$ cat src/rtl/path_player.sv
// path_player: replays a stored path of X/Y nibble locations as EAST/WEST/SOUTH/NORTH move codes.
// Define PATH_PLAYER_WRAP_CHECK_EN to treat nibble wrap-around (15<->0) as non-adjacent.
module path_player #(
    parameter logic [7:0] MAX_STEPS = 8'd255
) (
    input  logic       clk,
    input  logic       rst,
    input  logic       start,
    input  logic       empStck,
    input  logic [7:0] locIn,
    output logic       pop,
    output logic       run,
    output logic [1:0] dir,
    output logic       dirValid,
    input  logic       dirReady,
    output logic [7:0] stepCount,
    output logic       busy,
    output logic       finished,
    output logic       badStep
);

    typedef enum logic [2:0] {S_IDLE, S_POP, S_LOAD, S_EMIT, S_DONE} state_t;

    state_t     state_q, state_d;
    logic [7:0] step_q, step_d;
    logic [7:0] prev_q, prev_d;
    logic [7:0] cur_q, cur_d;
    logic [1:0] dir_q, dir_d;
    logic       bad_q, bad_d;
    logic       first_q, first_d;

    logic [3:0] dx, dy;
    logic       adj;
    logic [1:0] adj_dir;

    // Modulo-16 nibble deltas; +1 and 15 (i.e. -1) are the adjacent cases.
    assign dx = locIn[7:4] - prev_q[7:4];
    assign dy = locIn[3:0] - prev_q[3:0];

    always_comb begin
        adj     = 1'b0;
        adj_dir = 2'b00;
        if (dy == 4'd0) begin
            if (dx == 4'd1) begin
                adj     = 1'b1;
                adj_dir = 2'b00;
            end else if (dx == 4'hF) begin
                adj     = 1'b1;
                adj_dir = 2'b01;
            end
        end else if (dx == 4'd0) begin
            if (dy == 4'd1) begin
                adj     = 1'b1;
                adj_dir = 2'b10;
            end else if (dy == 4'hF) begin
                adj     = 1'b1;
                adj_dir = 2'b11;
            end
        end
`ifdef PATH_PLAYER_WRAP_CHECK_EN
        if ((adj_dir == 2'b00 && prev_q[7:4] == 4'hF) ||
            (adj_dir == 2'b01 && prev_q[7:4] == 4'h0) ||
            (adj_dir == 2'b10 && prev_q[3:0] == 4'hF) ||
            (adj_dir == 2'b11 && prev_q[3:0] == 4'h0)) begin
            adj = 1'b0;
        end
`endif
    end

    always_ff @(posedge clk) begin
        if (rst) begin
            state_q <= S_IDLE;
            step_q  <= '0;
            prev_q  <= '0;
            cur_q   <= '0;
            dir_q   <= '0;
            bad_q   <= 1'b0;
            first_q <= 1'b0;
        end else begin
            state_q <= state_d;
            step_q  <= step_d;
            prev_q  <= prev_d;
            cur_q   <= cur_d;
            dir_q   <= dir_d;
            bad_q   <= bad_d;
            first_q <= first_d;
        end
    end

    always_comb begin
        state_d = state_q;
        step_d  = step_q;
        prev_d  = prev_q;
        cur_d   = cur_q;
        dir_d   = dir_q;
        bad_d   = bad_q;
        first_d = first_q;
        case (state_q)
            S_IDLE: begin
                if (start) begin
                    step_d  = '0;
                    bad_d   = 1'b0;
                    first_d = 1'b1;
                    state_d = empStck ? S_DONE : S_POP;
                end
            end
            // An empty store here has no location to read, so the run ends instead of loading.
            S_POP:  state_d = empStck ? S_DONE : S_LOAD;
            S_LOAD: begin
                cur_d = locIn;
                if (first_q) begin
                    prev_d  = locIn;
                    first_d = 1'b0;
                    state_d = empStck ? S_DONE : S_POP;
                end else if (adj) begin
                    dir_d   = adj_dir;
                    state_d = S_EMIT;
                end else begin
                    bad_d   = 1'b1;
                    state_d = S_DONE;
                end
            end
            S_EMIT: begin
                if (dirReady) begin
                    step_d  = step_q + 8'd1;
                    prev_d  = cur_q;
                    state_d = (step_d == MAX_STEPS || empStck) ? S_DONE : S_POP;
                end
            end
            S_DONE: begin
                if (!start) state_d = S_IDLE;
            end
            default: state_d = S_IDLE;
        endcase
    end

    always_comb begin
        pop       = (state_q == S_POP) && !empStck;
        busy      = (state_q == S_POP) || (state_q == S_LOAD) || (state_q == S_EMIT);
        run       = busy;
        dirValid  = (state_q == S_EMIT);
        finished  = (state_q == S_DONE);
        dir       = dir_q;
        stepCount = step_q;
        badStep   = bad_q;
    end

endmodule

$ cat config.mk
export PLATFORM = asap7
export DESIGN_NAME = path_player
export DESIGN_NICKNAME = d
export VERILOG_FILES = /design/src/rtl/path_player.sv
export SDC_FILE = /design/constraint.sdc
export NUM_CORES = 1
export LEC_CHECK = 0
export ABC_CLOCK_PERIOD_IN_PS = 460
export BUFFER_PORTS_ARGS = -buffer_cell BUFx2_ASAP7_75t_R
export CAP_MARGIN = 20
export CORE_ASPECT_RATIO = 0.75
export CORE_MARGIN = 2
export CORE_UTILIZATION = 40
export CORNER = WC
export CTS_BUF_LIST = BUFx2_ASAP7_75t_R BUFx4_ASAP7_75t_R BUFx8_ASAP7_75t_R
export CTS_CLUSTER_DIAMETER = 15
export DETAILED_ROUTE_END_ITERATION = 10
export SETUP_SLACK_MARGIN = 15.0
export SYNTH_ARGS = -nofsm -noshare
export SYNTH_HDL_FRONTEND = slang
export SYNTH_SLANG_ARGS = --single-unit
$ cat constraint.sdc
# times in ps, capacitances in fF
create_clock -name clk -period 460 [get_ports clk]
set_clock_uncertainty 20 [all_clocks]
set_input_delay 46 -clock clk [delete_from_list [all_inputs] [get_ports clk]]
set_output_delay 46 -clock clk [all_outputs]
set_load 2 [all_outputs]
==> results.json, run 1 <==
{
  "num_io_pins": 29,
  "ys.warnings.count": 1,
  "synth_xor_area_share_pct": 7.565,
  "syn_area_per_cell_um2": 0.1250,
  "critical_path_buf_inv_count": 0,
  "r2r_slack_ps": -21,
  "hold_violations": 0,
  "core-area_um2": 72.04,
  "slew_headroom_pct": 63.37,
  "htree_num_levels": 2,
  "grt-ovfl-total": 0,
  "cts_buffer_depth": 2,
  "grt_pass1_wl_um": 889,
  "path_clk_slew_ps": 49,
  "worst_slack_ps": -21.42,
  "powerDensity_nw_per_um2": 6606,
  "ir_drop_v": 0.002165,
  "crit_path_end_kind": "register",
  "root_buffer": "BUFx2",
  "cts_tree": "built",
  "critPathTopFamily": "XOR/XNOR gates",
  "slew_violations": 0,
  "syn_area_um2": 29.87,
  "maxCapViolations": 0,
  "m4_usage_pct": 1.699,
  "setup_violations": 5,
  "grtUsagem2_pct": 10.42,
  "gp_routability_congestion": 0.5532,
  "synthAdderAreaFrac_pct": 1.367,
  "cp_max_fo": 5,
  "crit_required_ps": 494,
  "ys_seq_area_share_pct": 30.26,
  "synth_nets": 254,
  "synth_comb_area_leader": "simple AND/OR/NAND/NOR gates",
  "wire_per_inst_um": 1.611,
  "cts_made_buffers": 5,
  "slowest_delay_ps": 87,
  "netlist_instances": 239,
  "area_growth_pct": 15.77,
  "worstPathCellList": "OR2x2, FAx1, XNOR2x2, XNOR2x2, AND5x2, OAI21x1, AO21x1, AOI211x1",
  "grt_max_degree": 22,
  "top_usage_layer": "M2",
  "critPathMostFrequentCell": "XNOR2x2",
  "fin_util_pct": 48.01,
  "start_kind": "register",
  "synth.distinct_cells": 31,
  "rsz0062_at_grt": "true",
  "dieWidth_um": 13.98,
  "drc": 0,
  "violations": "negative setup slack",
  "drive_above_1_share_pct": 47.35,
  "fin_area_um2": 34.58,
  "grt_use_m3_pct": 6.830,
  "num_antenna_cells": 0,
  "postPlaceCellArea_um2": 33.52,
  "finalPower_uw": 228.4,
  "grt_usage_pct": 4.224,
  "cts.sinks": 31,
  "post-route-min-period_ps": 481.4,
  "slowest_stage": "DFFHQNx1",
  "vias": 2105,
  "holdWs_ps": 7.188,
  "drtIter0Drc": 41,
  "dp_hpwl_um": 416.7,
  "synth-compound-area-share_pct": 25.04,
  "fill_cells": 409,
  "max_freq_mhz": 2077,
  "hp-class": "in2reg",
  "port_buffers": 28,
  "crit_type": "reg2reg",
  "vias_per_cell": 6.246,
  "synth-seq-cells": 31,
  "status": "complete, but fails checks",
  "dieArea_um2": 160.5,
  "nets": 297,
  "routed_wl_um": 543,
  "power.leakage_nw": 450.7,
  "die_h_um": 11.48,
  "fp-row-count": 27,
  "clock_latency_ps": 77,
  "fin_crit_sh_pct": 104.7,
  "grt_pass1_vias": 1897,
  "antenna_left": 0,
  "yosys.area_share.simple_pct": 26.55,
  "worst_slew_pin_slew_ps": 117.2,
  "start_util_pct": 41.47,
  "drt_pre_antenna_iters": 2,
  "arrival_ps": 515,
  "multiInputGateArea_um2": 18.08,
  "register_area_um2": 9.040
}
==> kinds of logic (layout without fill, tap and decap cells) <==
| group | after synthesis | in the layout |
|---|---|---|
| AOI/OAI and AO/OA | 64 | 64 |
| xor gates and xnor gates | 14 | 14 |
| adders and majority gates | 2 | 2 |
| buffers and inverters | 44 | 88 |
| DFF | 31 | 31 |
| and+or+nand+nor | 84 | 84 |
==> synthesized netlist by cell type, drive strengths merged <==
| cell | count | area (um2) |
|---|---|---|
| AND2 | 7 | 0.6124 |
| AND3 | 8 | 0.6998 |
| AND5 | 1 | 0.2916 |
| AO21 | 6 | 0.5249 |
| AO211 | 1 | 0.2333 |
| AO22 | 1 | 0.1312 |
| AO221 | 1 | 0.1458 |
| AOI21 | 3 | 0.3499 |
| AOI211 | 4 | 0.6998 |
| BUF | 22 | 1.793 |
| DFFHQN | 31 | 9.040 |
| FA | 2 | 0.4082 |
| INV | 22 | 0.9623 |
| NAND2 | 29 | 2.595 |
| NOR2 | 18 | 1.575 |
| NOR3 | 2 | 0.3208 |
| OA21 | 18 | 1.837 |
| OA211 | 21 | 2.449 |
| OAI21 | 7 | 0.8165 |
| OAI22 | 2 | 0.2916 |
| OR2 | 6 | 0.5832 |
| OR3 | 7 | 0.6124 |
| OR4 | 4 | 0.4082 |
| OR5 | 2 | 0.2333 |
| XNOR2 | 10 | 1.618 |
| XOR2 | 4 | 0.6415 |
==> cells in the final DEF (no fill, tap or decap), types with 2 or more instances in the layout <==
cell type and count:
FAx1 2, BUFx2 62, NOR2x1 18, AOI21x1 3, OAI21x1 7, AND3x1 8
OR3x1 7, AO21x1 6, NAND2x1 28, NOR3x1 2, XOR2x2 4, AND2x2 7
OR4x1 4, OA21x2 18, INVx1 22, OR2x4 2, OR2x2 4, OA211x2 21
OR5x1 2, AOI211x1 4, OAI22x1 2, XNOR2x2 9, DFFHQNx1 31
==> worst reg2reg max path, delay by kind of cell, from the launching register on <==
kind / cells / stage delay [ps]
DFF: 1 / 87
AOI/OAI and AO/OA: 3 / 102
and+or+nand+nor: 2 / 102
adders and majority gates: 1 / 34
xor gates and xnor gates: 2 / 114
==> what timing repair did <==
action	4_1_cts	5_1_grt
endpoints found under the hold margin	5	0
pin swaps	1	0
hold buffers	5	0
endpoints found under the setup margin	7	7
setup buffers	0	1
resized for setup	1	1
gates cloned	0	0
==> cell type report <==
cell class                 count  share of cell area [%]
multi-input combinational    164                   52.28
clock buffer                   6                   1.265
clock inverter                 2                  0.4216
inverter                      22                   2.782
tap                           54                   4.553
timing repair buffer          58                   12.56
sequential                    31                   26.14
==> sequential cells by signal, summed over array words and instances (netlist names) <==
signal	cells
badStep	1
first_q	1
dir	2
cur_q	8
state_q	3
stepCount	8
prev_q	8
==> final timing paths <==
kind,to,startpoint,cells after the start
worst max register to register,dir[0],prev_q[0],8
worst min register to register,dir[0],dir[0],1
worst min-delay path,state_q[0],empStck,4
worst max-delay path,dir[0],prev_q[0],8
==> layer usage <==
metal | up-vias | wire [um]
M7 | - | 0
M6 | 0 | 0
M5 | 0 | 28
M4 | 26 | 37
M3 | 77 | 219
M2 | 1120 | 257
M1 | 882 | -
==> power breakdown <==
| group | total, mW | internal (mW) | switching (mW) |
|---|---|---|---|
| combinational | 0.101 | 0.0488 | 0.0519 |
| sequential | 0.0930 | 0.0830 | 0.00993 |
| clock | 0.0345 | 0.0117 | 0.0228 |
| total | 0.228 | 0.143 | 0.0846 |
==> through the flow <==
step / setup WS [ps] / cells / setup TNS (ps)
6_report: -21.42 / 337 / -80.05
2_1_floorplan: -34.36 / 239 / -149.2
4_1_cts: -28.04 / 336 / -107.2
5_1_grt: -40.85 / 337 / -180.0
3_3_place_gp: -9.791 / 323 / -30.91
3_5_place_dp: -15.75 / 323 / -53.07
Note: power is estimated with default switching activity, not from simulation.
==> inputs of run 2 (changes only) <==
--- a/config.mk
+++ b/config.mk
@@ -15,6 +15,7 @@
 export CTS_BUF_LIST = BUFx2_ASAP7_75t_R BUFx4_ASAP7_75t_R BUFx8_ASAP7_75t_R
 export CTS_CLUSTER_DIAMETER = 15
 export DETAILED_ROUTE_END_ITERATION = 10
+export PLACE_DENSITY = 0.69
 export SETUP_SLACK_MARGIN = 15.0
 export SYNTH_ARGS = -nofsm -noshare
 export SYNTH_HDL_FRONTEND = slang
==> run 2 against run 1 <==
  * The run still ends with negative setup slack unresolved
  * Critical path type unchanged
  * Combinational power hardly changed
  * Routed wire length is 1.1% higher
  * Clock-buffer cell count stayed put
  * Highest routed layer unchanged
  * Register-to-register slack hardly changed
  * Core utilization is 0.63 points higher
  * Design area is 1.3% higher
  * Power is 1.6% higher
  * Die area stayed put
==> results.json, run 2 (synthesis gave the netlist of run 1 again) <==
{
  "status": "complete, but fails checks",
  "violations": "negative setup slack",
  "drive_above_1_share_pct": 48.62,
  "num_antenna_cells": 0,
  "port_buffers": 28,
  "post-route-min-period_ps": 480.8,
  "finalPower_uw": 232.1,
  "fin_util_pct": 48.63,
  "cts_made_buffers": 5,
  "worst_slack_ps": -20.78,
  "final_common_cell": "BUFx2",
  "cts_tree": "built",
  "die_h_um": 11.48,
  "reg2reg_from": "prev_q[0]",
  "power.leakage_nw": 460.6,
  "slowest_delay_ps": 88,
  "grt-ovfl-total": 0,
  "grt_pass1_wl_um": 917,
  "r2r_slack_ps": -21,
  "postPlaceCellArea_um2": 33.46,
  "powerDensity_nw_per_um2": 6624,
  "reg2reg_to": "dir[0]",
  "dp_hpwl_um": 425.4,
  "hp-class": "in2reg",
  "htree_num_levels": 2,
  "path_clk_slew_ps": 47,
  "antenna_left": 0,
  "vias": 2178,
  "most-common-layout-cells": "69 x BUFx2, 31 x DFFHQNx1, 28 x NAND2x1",
  "drtIter0Drc": 44,
  "core-area_um2": 72.04,
  "area_growth_pct": 17.28,
  "setup_violations": 5,
  "min_to": "state_q[0]",
  "fin_area_um2": 35.04,
  "dieArea_um2": 160.5,
  "cp_max_fo": 5,
  "wire_per_inst_um": 1.596,
  "grt_pass1_vias": 2009,
  "max_freq_mhz": 2080,
  "wl_m2_um": 230,
  "fin_crit_sh_pct": 104.5,
  "crit_path_end_kind": "register",
  "slew_violations": 0,
  "critical_path_depth": 8,
  "root_buffer": "BUFx2",
  "cts.sinks": 31,
  "clock_latency_ps": 77,
  "grt_usage_pct": 4.274,
  "start_util_pct": 41.47,
  "slowest_stage": "DFFHQNx1",
  "start_kind": "register",
  "num_io_pins": 29,
  "worstPathCellList": "OR2x2, FAx1, XNOR2x2, XNOR2x2, AND5x2, OAI21x1, AO21x1, AOI211x1",
  "slew_headroom_pct": 55.67,
  "worst_slew_pin_slew_ps": 141.9,
  "routed_wl_um": 549,
  "nets": 304,
  "dr_wl_m3_um": 258,
  "crit_type": "reg2reg",
  "dr_wl_m4_um": 43,
  "drc": 0,
  "top_layer": "M5",
  "ir_drop_v": 0.002167,
  "gp_routability_congestion": 0.5672,
  "crit_required_ps": 493,
  "hold_path_depth": 4,
  "vias_per_cell": 6.331,
  "cts_buffer_depth": 2,
  "grt_max_degree": 22,
  "critPathMostFrequentCell": "XNOR2x2",
  "critical_path_buf_inv_count": 0,
  "rsz0062_at_grt": "true",
  "hold_path_startpoint": "empStck",
  "rr_worst_depth": 8,
  "hold_violations": 0,
  "fp-row-count": 27,
  "holdWs_ps": 9.352,
  "maxCapViolations": 0,
  "drt_pre_antenna_iters": 2,
  "arrival_ps": 514,
  "dieWidth_um": 13.98,
  "critPathTopFamily": "XOR/XNOR gates"
}
[run 2: cell count changes in the layout (fill, tap and decap cells not counted)]
cell | before | now
BUFx3 | 0 | 1
BUFx2 | 62 | 69
BUFx6f | 1 | 0
[run 2: per-layer routing]
layer  vias up  GRT usage [%]
M6           0              0
M5           0          1.450
M7           -              0
M3         107          7.925
M4          25          1.625
M1         895              -
M2        1151          9.798
[run 2: repair_timing]
| item | 4_1_cts | 5_1_grt |
|---|---|---|
| pin swaps | 1 | 1 |
| setup buffers | 0 | 9 |
| endpoints found under the hold margin | 5 | 0 |
| hold buffers | 4 | 0 |
| endpoints found under the setup margin | 7 | 19 |
| resized for setup | 1 | 1 |
[run 2: tightest hold or removal path, stage by stage]
cell	delay (ps)
BUFx2	22
OR3x1	25
AOI21x1	13
AO21x1	26
[run 2: worst max-delay path by stage]
| stage | from | to | slack [ps] |
|---|---|---|---|
| after floorplan | prev_q[5] | dir[0] | -34 |
| after global placement | prev_q[0] | dir[0] | -9 |
| after detailed placement | prev_q[4] | dir[0] | -13 |
| after CTS | prev_q[4] | dir[0] | -22 |
| after global routing | prev_q[4] | dir[0] | -39 |
| final | prev_q[0] | dir[0] | -21 |
[run 2: area by class of cell]
type / count / area (um2)
Tap cell: 54 / 1.575
Fill cell: 382 / 37.00
Inverter: 22 / 0.9623
Multi-Input combinational cell: 164 / 18.08
Sequential cell: 31 / 9.040
Clock inverter: 2 / 0.1458
Timing Repair Buffer: 65 / 4.797
Clock buffer: 6 / 0.4374
[run 2: metrics by stage]
step	worst slack, ps	TNS (ps)	instances
6_report	-20.78	-76.46	344
2_1_floorplan	-34.36	-149.2	239
5_1_grt	-39.46	-174.8	344
3_3_place_gp	-8.661	-22.50	323
3_5_place_dp	-13.34	-45.17	323
4_1_cts	-22.12	-84.00	335
[run 2: power breakdown]
| group | total, mW | internal (mW) | switching, mW | leakage [nW] |
|---|---|---|---|---|
| clock network | 0.0340 | 0.0117 | 0.0223 | 7.78 |
| logic | 0.104 | 0.0511 | 0.0526 | 373 |
| registers | 0.0940 | 0.0830 | 0.0110 | 80.0 |
